## src/rtl/keypad_pkg.sv

```systemverilog
// Shared types and helpers for the keypad scan controller.
package keypad_pkg;

  // Controller states.
  typedef enum logic [1:0] {
    ST_SCAN     = 2'd0,
    ST_PRESS_DB = 2'd1,
    ST_HELD     = 2'd2,
    ST_REL_DB   = 2'd3
  } kp_state_e;

  // Width of the key index row*COLS+col.
  function automatic int code_width(input int rows, input int cols);
    return (rows * cols > 1) ? $clog2(rows * cols) : 1;
  endfunction

endpackage

```

## src/rtl/keypad_event_fifo.sv

```systemverilog
// Show-ahead event FIFO: the head is visible while non-empty, pops are ignored
// when empty, and a push into a full FIFO survives only if a pop frees a slot.
module keypad_event_fifo
  import keypad_pkg::*;
#(
  parameter int WIDTH = 5,
  parameter int DEPTH = 4
) (
  input  logic             clk,
  input  logic             rst,
  input  logic             push,
  input  logic [WIDTH-1:0] push_data,
  input  logic             pop,
  output logic [WIDTH-1:0] head,
  output logic             full,
  output logic             empty,
  output logic             overflow
);

  localparam int AW   = (DEPTH > 1) ? $clog2(DEPTH) : 1;
  localparam int CNTW = AW + 1;

  logic [WIDTH-1:0] mem_q [DEPTH];
  logic [WIDTH-1:0] mem_d [DEPTH];
  logic [AW-1:0]    wr_ptr_q, wr_ptr_d;
  logic [AW-1:0]    rd_ptr_q, rd_ptr_d;
  logic [CNTW-1:0]  count_q, count_d;
  logic             overflow_q, overflow_d;
  logic             do_push, do_pop;

  // Next-state for storage, pointers, occupancy and the sticky drop flag.
  always_comb begin
    empty      = (count_q == '0);
    full       = (count_q == CNTW'(DEPTH));
    do_pop     = pop && !empty;
    do_push    = push && (!full || do_pop);
    mem_d      = mem_q;
    wr_ptr_d   = wr_ptr_q;
    rd_ptr_d   = rd_ptr_q;
    count_d    = count_q;
    overflow_d = overflow_q || (push && full && !do_pop);
    if (do_push) begin
      mem_d[wr_ptr_q] = push_data;
      wr_ptr_d        = wr_ptr_q + AW'(1);
    end
    if (do_pop) begin
      rd_ptr_d = rd_ptr_q + AW'(1);
    end
    if (do_push && !do_pop) begin
      count_d = count_q + CNTW'(1);
    end else if (do_pop && !do_push) begin
      count_d = count_q - CNTW'(1);
    end
    head     = empty ? '1 : mem_q[rd_ptr_q];
    overflow = overflow_q;
  end

  // Control registers; reset empties the FIFO and clears the drop flag.
  always_ff @(posedge clk) begin
    if (rst) begin
      wr_ptr_q   <= '0;
      rd_ptr_q   <= '0;
      count_q    <= '0;
      overflow_q <= 1'b0;
    end else begin
      wr_ptr_q   <= wr_ptr_d;
      rd_ptr_q   <= rd_ptr_d;
      count_q    <= count_d;
      overflow_q <= overflow_d;
    end
  end

  // Storage needs no reset; empty entries are never presented.
  always_ff @(posedge clk) begin
    mem_q <= mem_d;
  end

endmodule

```

## src/rtl/keypad_scan_ctrl.sv

```systemverilog
// Row-scanning keypad controller with press/release debounce and event FIFO.
//
// state       | meaning
// ------------+-----------------------------------------------------------
// ST_SCAN     | rotate the low row on each scan tick, look for one low column
// ST_PRESS_DB | row frozen, count cycles the captured column pattern holds
// ST_HELD     | key accepted, pressed=1, wait for all columns to go high
// ST_REL_DB   | count all-high cycles; any low column returns to ST_HELD
module keypad_scan_ctrl
  import keypad_pkg::*;
#(
  parameter int ROWS       = 4,
  parameter int COLS       = 4,
  parameter int SCAN_DIV   = 6250000,
  parameter int DEBOUNCE   = 30,
  parameter int FIFO_DEPTH = 4,
  parameter int REL_EVENTS = 0,
  localparam int CW        = code_width(ROWS, COLS)
) (
  input  logic            clk,
  input  logic            rst,
  input  logic [COLS-1:0] col_in,
  output logic [ROWS-1:0] row_out,
  output logic [CW:0]     key_code,
  output logic            key_valid,
  input  logic            key_ready,
  output logic            pressed,
  output logic            overflow
);

  localparam int DIV_W = $clog2(SCAN_DIV);
  localparam int DB_W  = $clog2(DEBOUNCE);
  localparam int RW    = $clog2(ROWS);
  localparam int CIW   = $clog2(COLS);

  kp_state_e       state_q, state_d;
  logic [DIV_W-1:0] div_q, div_d;
  logic [DB_W-1:0]  cnt_q, cnt_d;
  logic [RW-1:0]    row_q, row_d;
  logic [COLS-1:0]  pat_q, pat_d;
  logic [CW-1:0]    code_q, code_d;
  logic             pressed_q, pressed_d;

  logic             tick, db_done, all_high, one_low;
  logic [CIW-1:0]   col_idx;
  logic [CW-1:0]    cap_code;
  logic             push;
  logic [CW:0]      push_data;
  logic             fifo_empty;

  // Column decode: a single low column names the key on the active row.
  always_comb begin
    all_high = &col_in;
    one_low  = $onehot(~col_in);
    col_idx  = '0;
    for (int c = 0; c < COLS; c++) begin
      if (!col_in[c]) col_idx = CIW'(c);
    end
    cap_code = CW'(int'(row_q) * COLS + int'(col_idx));
  end

  // Scan divider, debounce counting and state transitions.
  always_comb begin
    tick      = (div_q == DIV_W'(SCAN_DIV - 1));
    div_d     = tick ? '0 : div_q + DIV_W'(1);
    db_done   = (cnt_q == DB_W'(DEBOUNCE - 1));
    state_d   = state_q;
    row_d     = row_q;
    cnt_d     = cnt_q;
    pat_d     = pat_q;
    code_d    = code_q;
    pressed_d = pressed_q;
    push      = 1'b0;
    push_data = {1'b0, code_q};
    unique case (state_q)
      ST_SCAN: begin
        if (tick) begin
          if (one_low) begin
            pat_d   = col_in;
            code_d  = cap_code;
            cnt_d   = '0;
            state_d = ST_PRESS_DB;
          end else begin
            row_d = (row_q == RW'(ROWS - 1)) ? '0 : row_q + RW'(1);
          end
        end
      end
      ST_PRESS_DB: begin
        if (col_in != pat_q) begin
          state_d = ST_SCAN;
        end else if (db_done) begin
          push      = 1'b1;
          pressed_d = 1'b1;
          state_d   = ST_HELD;
        end else begin
          cnt_d = cnt_q + DB_W'(1);
        end
      end
      ST_HELD: begin
        if (all_high) begin
          cnt_d   = '0;
          state_d = ST_REL_DB;
        end
      end
      ST_REL_DB: begin
        if (!all_high) begin
          state_d = ST_HELD;
        end else if (db_done) begin
          pressed_d = 1'b0;
          state_d   = ST_SCAN;
          push      = (REL_EVENTS != 0);
          push_data = {1'b1, code_q};
        end else begin
          cnt_d = cnt_q + DB_W'(1);
        end
      end
      default: state_d = ST_SCAN;
    endcase
  end

  // State registers; reset drops any half-debounced key.
  always_ff @(posedge clk) begin
    if (rst) begin
      state_q   <= ST_SCAN;
      div_q     <= '0;
      cnt_q     <= '0;
      row_q     <= '0;
      pat_q     <= '1;
      code_q    <= '0;
      pressed_q <= 1'b0;
    end else begin
      state_q   <= state_d;
      div_q     <= div_d;
      cnt_q     <= cnt_d;
      row_q     <= row_d;
      pat_q     <= pat_d;
      code_q    <= code_d;
      pressed_q <= pressed_d;
    end
  end

  keypad_event_fifo #(
    .WIDTH (CW + 1),
    .DEPTH (FIFO_DEPTH)
  ) u_fifo (
    .clk       (clk),
    .rst       (rst),
    .push      (push),
    .push_data (push_data),
    .pop       (key_ready),
    .head      (key_code),
    .full      (),
    .empty     (fifo_empty),
    .overflow  (overflow)
  );

  assign row_out   = ~(ROWS'(1) << row_q);
  assign key_valid = !fifo_empty;
  assign pressed   = pressed_q;

endmodule
```

## config.mk

```make
export PLATFORM = ihp-sg13g2
export DESIGN_NAME = keypad_scan_ctrl
export DESIGN_NICKNAME = d
export VERILOG_FILES = /design/src/rtl/keypad_pkg.sv /design/src/rtl/keypad_event_fifo.sv /design/src/rtl/keypad_scan_ctrl.sv
export SDC_FILE = /design/constraint.sdc
export NUM_CORES = 1
export LEC_CHECK = 0
export BUFFER_PORTS_ARGS = -buffer_cell sg13g2_buf_2
export CAP_MARGIN = 20
export CORE_UTILIZATION = 56
export CTS_BUF_LIST = sg13g2_buf_4 sg13g2_buf_8
export CTS_CLUSTER_SIZE = 8
export DETAILED_ROUTE_END_ITERATION = 8
export PLACE_DENSITY = 0.8
export SLEW_MARGIN = 20
export SYNTH_ARGS = -nofsm -noshare
export SYNTH_HDL_FRONTEND = slang
export SYNTH_SLANG_ARGS = --single-unit
```

## constraint.sdc

```tcl
create_clock -name clk -period 1.45 [get_ports clk]
set_clock_uncertainty 0.05 [all_clocks]
set_input_delay 0 -clock clk [delete_from_list [all_inputs] [get_ports clk]]
set_output_delay 0 -clock clk [all_outputs]
set_load 0.05 [all_outputs]
```

## ihp-sg13g2_excerpts/config.mk

```make
# Excerpt of ihp-sg13g2/config.mk
# A value set with ?= is a default, which the design's own settings replace.
export DONT_USE_CELLS += \
sg13g2_lgcp_1 \
sg13g2_sighold \
sg13g2_slgcp_1 \
sg13g2_dfrbp_2
export IO_PLACER_V ?= Metal2
export IO_PLACER_H ?= Metal3
export MIN_ROUTING_LAYER    ?= Metal2
export MAX_ROUTING_LAYER    ?= Metal5
```

## ihp-sg13g2_excerpts/tech.lef

```lef
# Excerpt of ihp-sg13g2/lef/sg13g2_tech.lef
LAYER Metal1
  TYPE ROUTING ;
  DIRECTION HORIZONTAL ;
  PITCH 0.42 ;
  WIDTH 0.16 ;
END Metal1
LAYER Metal2
  TYPE ROUTING ;
  DIRECTION VERTICAL ;
  PITCH 0.48 ;
  WIDTH 0.20 ;
END Metal2
LAYER Metal3
  TYPE ROUTING ;
  DIRECTION HORIZONTAL ;
  PITCH 0.42 ;
  WIDTH 0.20 ;
END Metal3
LAYER Metal4
  TYPE ROUTING ;
  DIRECTION VERTICAL ;
  PITCH 0.48 ;
  WIDTH 0.20 ;
END Metal4
LAYER Metal5
  TYPE ROUTING ;
  DIRECTION HORIZONTAL ;
  PITCH 0.42 ;
  WIDTH 0.20 ;
END Metal5
# Excerpt of ihp-sg13g2/lef/sg13g2_stdcell.lef
SITE CoreSite
  CLASS CORE ;
  SIZE 0.48 BY 3.78 ;
END CoreSite
```

## ihp-sg13g2_excerpts/setRC.tcl

```tcl
# Excerpt of ihp-sg13g2/setRC.tcl
# Resistance in kohm and capacitance in pF, per um of wire. Final timing uses extracted values instead.
set_layer_rc -layer Metal2 -resistance 2.53519E-03 -capacitance 1.69121E-04
set_layer_rc -layer Metal3 -resistance 1.54329E-03 -capacitance 1.82832E-04
set_layer_rc -layer Metal4 -resistance 6.31424E-04 -capacitance 1.66454E-04
set_layer_rc -layer Metal5 -resistance 6.84051E-04 -capacitance 8.57431E-05
set_wire_rc -signal -resistance 2.07259E-03 -capacitance 1.73072E-04
set_wire_rc -clock -resistance 2.48603E-03 -capacitance 1.44812E-04
```

## ihp-sg13g2_excerpts/cells.lib

```liberty
/* Parts of the Liberty data used for synthesis and timing (excerpt, values as in the source).
   Cells: for some kinds of gate, the type with the most total area after synthesis of the first
   run. It also covers part of the worst setup path after synthesis of the first run. Some of that
   path's arcs have their delay table, in full. Other cells, attributes and tables are omitted. */
/* ihp-sg13g2/lib/sg13g2_stdcell_typ_1p20V_25C.lib */
library (sg13g2_stdcell_typ_1p20V_25C) {
  delay_model : table_lookup;
  capacitive_load_unit (1,pf);
  leakage_power_unit : "1pW";
  time_unit : "1ns";
  voltage_unit : "1V";
  nom_temperature : 25;
  nom_voltage : 1.2;
  operating_conditions (sg13g2_stdcell_typ_1p20V_25C) {
    process : 1;
    temperature : 25;
    voltage : 1.2;
  }
  lu_table_template (TIMING_DELAY_7x7ds1) {
    variable_1 : input_net_transition;
    variable_2 : total_output_net_capacitance;
  }
  cell (sg13g2_buf_2) {
    area : 9.072;
    pin (X) {
      direction : "output";
      function : "A";
      timing () {
        related_pin : "A";
        timing_sense : positive_unate;
        timing_type : combinational;
        cell_rise (TIMING_DELAY_7x7ds1) {
          index_1 ("0.0186, 0.0966, 0.174, 0.3294, 0.6408, 1.263, 2.5074");
          index_2 ("0.001, 0.0468, 0.078, 0.1296, 0.216, 0.36, 0.6");
          values ( \
            "0.0560683, 0.126202, 0.169967, 0.241918, 0.362315, 0.562233, 0.895548", \
            "0.0935084, 0.164723, 0.20844, 0.280341, 0.400506, 0.601202, 0.934418", \
            "0.117733, 0.190429, 0.234213, 0.306203, 0.42641, 0.626761, 0.960431", \
            "0.152792, 0.229717, 0.272788, 0.344359, 0.46425, 0.664215, 0.997503", \
            "0.200937, 0.287749, 0.330368, 0.401223, 0.520785, 0.719891, 1.05289", \
            "0.26609, 0.368462, 0.411913, 0.48229, 0.601108, 0.800279, 1.13212", \
            "0.354724, 0.48041, 0.528316, 0.600564, 0.719995, 0.917843, 1.24889" \
          );
        }
      }
    }
    pin (A) {
      direction : "input";
      capacitance : 0.00261926;
    }
  }
  cell (sg13g2_dfrbpq_1) {
    area : 48.9888;
    cell_leakage_power : 510.516;
    pin (Q) {
      direction : "output";
      function : "IQ";
    }
    pin (CLK) {
      direction : "input";
      capacitance : 0.00276968;
    }
    pin (D) {
      direction : "input";
      capacitance : 0.00141962;
    }
    pin (RESET_B) {
      direction : "input";
      capacitance : 0.00508666;
    }
    ff (IQ,IQN) {
      clear : "RESET_B'";
      clocked_on : "CLK";
      next_state : "D";
    }
  }
  cell (sg13g2_mux2_1) {
    area : 18.144;
    cell_leakage_power : 246.339;
    pin (X) {
      direction : "output";
      function : "(!S*A0)+(S*A1)";
    }
    pin (A0) {
      direction : "input";
      capacitance : 0.00278055;
    }
    pin (A1) {
      direction : "input";
      capacitance : 0.00288461;
    }
    pin (S) {
      direction : "input";
      capacitance : 0.00505031;
    }
  }
  cell (sg13g2_nor2_1) {
    area : 7.2576;
    cell_leakage_power : 82.9235;
    pin (Y) {
      direction : "output";
      function : "!(A+B)";
    }
    pin (A) {
      direction : "input";
      capacitance : 0.00304068;
    }
    pin (B) {
      direction : "input";
      capacitance : 0.00291906;
    }
  }
  cell (sg13g2_or3_1) {
    area : 12.7008;
    pin (X) {
      direction : "output";
      function : "(A+B+C)";
      timing () {
        related_pin : "A";
        timing_sense : positive_unate;
        timing_type : combinational;
        cell_fall (TIMING_DELAY_7x7ds1) {
          index_1 ("0.0186, 0.0966, 0.174, 0.3294, 0.6408, 1.263, 2.5074");
          index_2 ("0.001, 0.0234, 0.039, 0.0648, 0.108, 0.18, 0.3");
          values ( \
            "0.132965, 0.207909, 0.245782, 0.305111, 0.401713, 0.561634, 0.828192", \
            "0.159973, 0.235072, 0.273302, 0.332383, 0.429097, 0.589222, 0.855583", \
            "0.178827, 0.255109, 0.293378, 0.352727, 0.449475, 0.60967, 0.876495", \
            "0.206622, 0.286128, 0.324857, 0.384753, 0.481679, 0.642128, 0.908467", \
            "0.24427, 0.330144, 0.37013, 0.430836, 0.528326, 0.689079, 0.955634", \
            "0.289258, 0.387902, 0.430569, 0.492616, 0.591322, 0.751431, 1.01868", \
            "0.342983, 0.462711, 0.511699, 0.57969, 0.682165, 0.843963, 1.11106" \
          );
        }
      }
    }
    pin (A) {
      direction : "input";
      capacitance : 0.00259423;
    }
    pin (B) {
      direction : "input";
      capacitance : 0.00252763;
    }
    pin (C) {
      direction : "input";
      capacitance : 0.00240308;
    }
  }
  cell (sg13g2_xnor2_1) {
    area : 14.5152;
    cell_leakage_power : 194.767;
    pin (Y) {
      direction : "output";
      function : "!(A^B)";
    }
    pin (A) {
      direction : "input";
      capacitance : 0.00562179;
    }
    pin (B) {
      direction : "input";
      capacitance : 0.00508831;
    }
  }
}
```

# == Use of the excerpt's cells after synthesis of the first run ==
# synth_cells_by_type
lib_cell,count,area_um2
dfrbpq_1,69,3380.2
mux2_1,17,308.4
nor2_1,42,304.8
xnor2_1,17,246.8
or3_1,7,88.9
buf_2,3,27.2
other types (26),188,1986.8
all cells,343,6343.1

# == Worst setup path after synthesis of the first run, arc by arc ==
# Ideal clock, no wire load.
# synth_path_start
path_type,flip-flop to flip-flop
launch_clock_arrival_ns,0.0000
# synth_path_arcs
lib_cell,pins,edges,input_transition_ns,fanout,load_pF,cell_delay_ns,out_arrival_ns
dfrbpq_1,CLK->Q,rise->rise,0.0000,4,0.0149,0.1878,0.1878
nand3_1,B->Y,rise->fall,0.0706,4,0.0139,0.1516,0.3394
or3_1,A->X,fall->fall,0.1395,1,0.0030,0.1772,0.5167
nor4_1,A->Y,fall->rise,0.0351,4,0.0119,0.2506,0.7673
and3_1,C->X,rise->rise,0.2576,1,0.0027,0.1757,0.9430
buf_2,A->X,rise->rise,0.0348,7,0.0230,0.0975,1.0405
buf_8,A->X,rise->rise,0.0581,10,0.0291,0.0861,1.1266
nand2b_1,A_N->Y,rise->rise,0.0297,1,0.0031,0.0630,1.1896
nand3_1,B->Y,rise->fall,0.0306,1,0.0014,0.0599,1.2496
# synth_capture
arrival_time_ns,1.2496
required_ns,1.2709
setup_slack_ns,0.0213

==> results_dict.tcl, run 1 <==
set metrics [dict create \
    via_per_inst 5.49 \
    start_kind "flop" \
    drv_fanout 1 \
    yosys-top-cells-area "dfrbpq_1 (53%), mux2_1 (4.9%), nor2_1 (4.8%), xnor2_1 (3.9%), xor2_1 (3.9%)" \
    violations "max-fanout violations" \
    synth_seq_cells 69 \
    clkPwrFrac_pct 34.3 \
    cap_violations 0 \
    power_leakage_nw 227 \
    fin_ws_ns 0.0601 \
    via_count 2695 \
    synth-compound-area-share_pct 4.00 \
    grt_pass1_wl_um 16600 \
    synthDistinctLibCells 32 \
    final_antenna_net_count 0 \
    worst_slew_pin_slew_ns 0.300 \
    synth_comb_area_leader "simple AND/OR/NAND/NOR gates" \
    seqPwrFrac_pct 63.5 \
    firstDrtPassIters 4 \
    die_x_um 141 \
    port_buffers 18 \
    die_h_um 141 \
    area_growth_syn_to_layout_pct 24.7 \
    initial_core_util_pct 58.6 \
    cp.required_ns 1.61 \
    totalWireLength_um 10100 \
    dp_hpwl_um 7180 \
    fmax_ghz 0.719 \
    worst_r2r_path_depth 9 \
    preCtsSetupSlack_ns -0.0940 \
    antenna_found_initial 0 \
    p_total_w 0.00405 \
    pin_count 19 \
    drv_slew 0 \
    setup_viol 0 \
    synthesis.area_um2 6340 \
    die_area_um2 20000 \
    peakVddDrop_mv 4.55 \
    synth.top_cell.area_share_pct 53.3 \
    diodes 0 \
    drc_errors 0 \
    grt_max_degree 17 \
    switching_share_pct 14.8 \
    synth-xor-area-share_pct 7.78 \
    final_util_pct 73.1 \
    taps 0 \
    syn_avg_cell_area_um2 18.5 \
    outcome "complete, but fails checks" \
    mostFrequentLayoutCells "tiehi (69), dfrbpq_1 (56), nor2_1 (41), buf_2 (30), nand2_1 (25)" \
    route.metal3.wl_um 4010 \
    rsz0062_at_grt "yes" \
    synth.largest_area_cell "dfrbpq_1" \
    cp.arrival_ns 1.55 \
    grt_pass1_vias 2731 \
    coreArea_um2 10800 \
    yosysSeqAreaShare_pct 53.3 \
    synthCells 343 \
    r2r_start "pat_q[3]" \
    clk_latency_ns 0.34 \
    p_int_w 0.00345 \
    ff2ff_setup_slack_ns 0.06 \
    finalNetCount 489 \
    wire_per_inst_um 20.5 \
    switchingPower_w 0.000599 \
    synth_ff_type "dfrbpq_1" \
    layout_min_cycle_time_ns 1.39 \
    clk_pin_slew_ns 0.03 \
    wl_metal2_um 5820 \
    crit_path_max_fanout 4 \
    synthSimpleGateAreaFrac_pct 24.1 \
    worstSetupStartpoint "pat_q[3]" \
    hold_path_class "in -> reg" \
    cts.sinks 69 \
    p_comb_share_pct 2.2 \
    powerDensity_nw_per_um2 512 \
    criticalPathCategory "reg -> reg" \
    ctsHtreeMaxLevel 4 \
    place.gp.congestion 0.480 \
    grt_usage_pct 7.38 \
    crit_path_end "u_fifo.count_q[1]" \
    cp-end-kind "flop" \
    cts.root.buffer_cell "buf_4" \
    synthMuxAreaShare_pct 7.87 \
    relSlewSlack_pct 88.0 \
    final.period_utilization_pct 95.9 \
    num_rows 27 \
    wl_metal4_um 222 \
    cts_buffers 17 \
    worstReg2RegEnd "u_fifo.count_q[1]" \
    cts_tree "built" \
    layout-drive-gt1-share_pct 15.9 \
    cts.path.max_buffers 2 \
    finalHoldViolations 0 \
    overflow 0 \
    yosysWarnings 1 \
    drt-initial-drc-count 171 \
    final_common_cell "tiehi" \
]
==> cell type report <==
cell class | instances | area, um^2
inverter | 12 | 65.3
tie | 69 | 501
timing repair buffer | 65 | 653
clock inverter | 11 | 59.9
clock buffer | 17 | 392
fill | 479 | 2920
sequential | 69 | 3400
multi-input combinational | 248 | 2840
==> power by group through the flow <==
stage	sequential (W)	clock, W	combinational (W)
6_report	0.00257	0.00139	0.0000903
3_5_place_dp	0.00260	0	0.0000669
5_1_grt	0.00257	0.00152	0.000101
3_3_place_gp	0.00260	0	0.0000664
4_1_cts	0.00257	0.00142	0.0000778
2_1_floorplan	0.00260	0	0.0000475
==> synthesized netlist by cell type (8+ instances only) <==
| library cell | n |
|---|---|
| a21oi_1 | 14 |
| and2_1 | 8 |
| buf_1 | 9 |
| dfrbpq_1 | 69 |
| inv_1 | 12 |
| mux2_1 | 17 |
| nand2_1 | 25 |
| nand2b_1 | 12 |
| nand3_1 | 16 |
| nand4_1 | 12 |
| nor2_1 | 42 |
| o21ai_1 | 8 |
| or2_1 | 9 |
| xnor2_1 | 17 |
| xor2_1 | 17 |
==> cells by family after synthesis <==
family          Yosys count
compound gates           26
xor+xnor                 34
buf+inv                  25
flops                    69
mux                      22
other cells               1
simple gates            166
==> stage by stage <==
step	setup TNS (ns)	cells	hold slack, ns	cell area, um^2
CTS	0	479	0.144	7700
finish	0	491	0.156	7910
detailed placement	-0.322	442	0.135	7090
global placement	-0.0900	442	0.123	7090
floorplan	0	411	0.0770	6840
global route	-0.204	491	0.131	7910
==> worst max-delay path, stage by stage, from the launching register on <==
cell and delay (ns):
dfrbpq_2 0.19, xnor2_1 0.09, nand4_1 0.12, buf_2 0.11, nor4_2 0.17, buf_2 0.14, buf_8 0.08, nand3_1 0.12
a21o_1 0.15, a21oi_1 0.06
==> worst min-delay path by stage <==
stage	from	endpoint	slack, ns	depth (start not counted)
6_report	rst	state_q[0]	0.16	3
5_1_grt	rst	state_q[0]	0.13	3
4_1_cts	rst	state_q[1]	0.14	3
3_5_place_dp	rst	state_q[0]	0.13	2
3_3_place_gp	rst	row_q[0]	0.12	2
2_1_floorplan	col_in[0]	pat_q[0]	0.08	2
==> registers in the layout, summed over array words and instances (netlist names) <==
signal	cells
cnt_q	5
pressed	1
row_q	2
u_fifo.overflow	1
div_q	23
u_fifo.count_q	3
code_q	4
u_fifo.mem_q	20
state_q	2
u_fifo.wr_ptr_q	2
pat_q	4
u_fifo.rd_ptr_q	2
==> layer usage <==
layer,GRT usage (%),vias up,share of wire (%)
Metal3,10.6,33,40
Metal4,0.116,0,2.2
Metal5,0,-,0
Metal1,-,1462,-
Metal2,19.9,1200,58
==> repair_timing <==
action | CTS | global route
hold buffers | 6 | 0
setup buffers | 3 | 12
endpoints found under the setup margin | 16 | 45
endpoints found under the hold margin | 24 | 0
resized for setup | 5 | 30
pin swaps | 5 | 14
gates cloned | 0 | 0
(Power assumes the default switching activity.)
==> inputs of run 2 (changes only) <==
--- a/config.mk
+++ b/config.mk
@@ -7,11 +7,11 @@
 export LEC_CHECK = 0
 export BUFFER_PORTS_ARGS = -buffer_cell sg13g2_buf_2
 export CAP_MARGIN = 20
-export CORE_UTILIZATION = 56
+export CORE_UTILIZATION = 64
 export CTS_BUF_LIST = sg13g2_buf_4 sg13g2_buf_8
 export CTS_CLUSTER_SIZE = 8
 export DETAILED_ROUTE_END_ITERATION = 8
-export PLACE_DENSITY = 0.8
+export PLACE_DENSITY = 0.86
 export SLEW_MARGIN = 20
 export SYNTH_ARGS = -nofsm -noshare
 export SYNTH_HDL_FRONTEND = slang
==> constraint.sdc (replaced) <==
create_clock -name clk -period 1.8 [get_ports clk]
set_clock_uncertainty 0.05 [all_clocks]
set_input_delay 0 -clock clk [delete_from_list [all_inputs] [get_ports clk]]
set_output_delay 0 -clock clk [all_outputs]
set_load 0.05 [all_outputs]
==> results_dict.tcl, run 2 (synthesis gave the netlist of run 1 again) <==
set metrics [dict create \
    holdWs_ns 0.136 \
    drt-initial-drc-count 100 \
    fillers 351 \
    cp.required_ns 1.96 \
    relSlewSlack_pct 79.2 \
    postCtsSetupBuffers 0 \
    peakVddDrop_mv 4.25 \
    place.gp.congestion 0.510 \
    die_h_um 135 \
    setup_viol 0 \
    mostFrequentLayoutCells "dfrbpq_1 (69), tiehi (69), nor2_1 (42), nand2_1 (25), inv_1 (23)" \
    cp.arrival_ns 1.72 \
    crit_path_max_incr_delay_ns 0.24 \
    layout_min_cycle_time_ns 1.56 \
    grt_pass1_vias 2683 \
    via_count 2633 \
    rsz0062_at_grt "no" \
    worst_slew_pin_slew_ns 0.523 \
    grt_pass1_wl_um 16000 \
    outcome "complete, but fails checks" \
    taps 0 \
    reg_top3 "div_q x23, u_fifo.mem_q x20, cnt_q x5" \
    cp-end-kind "flop" \
    powerDensity_nw_per_um2 429 \
    drv_fanout 1 \
    power_leakage_nw 155 \
    num_rows 25 \
    path_buf_inv 1 \
    finalHoldViolations 0 \
    dp_hpwl_um 7030 \
    wire_per_inst_um 20.2 \
    wl_metal2_um 5450 \
    antenna_found_initial 0 \
    fmax_ghz 0.639 \
    area_growth_syn_to_layout_pct 19.5 \
    grt_max_degree 17 \
    overflow 0 \
    worstPathCellList "and4_1, nand3_1, nor4_2, and3_1, buf_1, nand2b_1, nand3_1" \
    start_kind "flop" \
    drv_slew 0 \
    die_area_um2 18100 \
    via_per_inst 5.61 \
    finalSetupTns_ns 0 \
    pin_count 19 \
    largest_reg_flops 23 \
    critPathMostFrequentCell "nand3_1" \
    dp.cells 435 \
    drc_errors 0 \
    clk_latency_ns 0.33 \
    violations "max-fanout violations" \
    initial_core_util_pct 67.9 \
    finalNetCount 467 \
    p_total_w 0.00325 \
    cts_buffers 17 \
    crit_family "simple AND/OR/NAND/NOR gates" \
    crit_path_max_fanout 8 \
    final_cells 469 \
    firstDrtPassIters 4 \
    layout-drive-gt1-share_pct 8.32 \
    criticalPathCategory "reg -> reg" \
    grt_usage_pct 7.88 \
    top_register "div_q" \
    clk_pin_slew_ns 0.03 \
    die_x_um 135 \
    cts.sinks 69 \
    cts.root.buffer_cell "buf_4" \
    coreArea_um2 9340 \
    final_area_um2 7580 \
    final_antenna_net_count 0 \
    wl_metal4_um 239 \
    totalWireLength_um 9470 \
    cp_slowest_cell "dfrbpq_1" \
    cts.path.max_buffers 2 \
    hold_path_class "in -> reg" \
    ctsHtreeMaxLevel 4 \
    cts_tree "built" \
    route.metal3.wl_um 3780 \
    diodes 0 \
    detailed_place.area_um2 7020 \
    final.period_utilization_pct 86.9 \
    cap_violations 0 \
    port_buffers 18 \
]
## run 2: cell types whose count changed in the layout (fill, tap and decap cells not counted), moves of 2 or more
| cell | before | now |
|---|---|---|
| dfrbpq_1 | 56 | 69 |
| dfrbpq_2 | 13 | 0 |
| buf_2 | 30 | 18 |
| buf_1 | 24 | 19 |
| buf_8 | 20 | 16 |
| nor4_1 | 2 | 5 |
| nor4_2 | 5 | 2 |
| a21oi_1 | 12 | 14 |
| a21oi_2 | 2 | 0 |
| and2_1 | 6 | 8 |
| and2_2 | 2 | 0 |
## run 2: stage by stage
step | worst slack [ns] | utilization [%]
6_report | 0.236 | 81.1
3_3_place_gp | 0.207 | 75.1
5_1_grt | 0.0786 | 81.1
3_5_place_dp | 0.141 | 75.1
2_1_floorplan | 0.371 | -
4_1_cts | 0.122 | 81.0
## run 2: path summary, 6_finish.rpt
path	from	to	slack (ns)	cells past startpoint
worst max-delay path	div_q[0]	pat_q[3]	0.24	7
worst min-delay path	rst	row_q[0]	0.14	3
worst max register to register	div_q[0]	pat_q[3]	0.24	7
worst min register to register	u_fifo.mem_q[19]	u_fifo.mem_q[19]	0.23	1
## run 2: area by class of cell
| type | count | area (um^2) | area share, % |
|---|---|---|---|
| Clock inverter | 11 | 59.9 | 0.790 |
| Tie cell | 69 | 501 | 6.60 |
| Sequential cell | 69 | 3380 | 44.6 |
| Multi-Input combinational cell | 248 | 2790 | 36.7 |
| Timing Repair Buffer | 43 | 399 | 5.26 |
| Inverter | 12 | 65.3 | 0.861 |
| Clock buffer | 17 | 392 | 5.17 |
## run 2: tightest hold or removal path, stage by stage
cell and delay, ns:
dlygate4sd3_1 0.34, buf_2 0.10, nor2_1 0.04
## run 2: where the power goes
group | total (W) | internal, W | switching [W]
combinational | 0.0000666 | 0.0000229 | 0.0000437
clock | 0.00111 | 0.000687 | 0.000426
sequential | 0.00207 | 0.00207 | 0.00000432
## run 2: routing by layer
| layer | global-route usage (%) | share of wire (%) |
|---|---|---|
| Metal3 | 11.5 | 40 |
| Metal5 | 0 | 0 |
| Metal4 | 0.104 | 2.5 |
| Metal2 | 21.1 | 58 |
## run 2: what timing repair did
| item | CTS | global route |
|---|---|---|
| hold buffers | 6 | 0 |
| endpoints found under the hold margin | 18 | 0 |
| gates resized for setup | 0 | 1 |
| endpoints found under the setup margin | 0 | 7 |
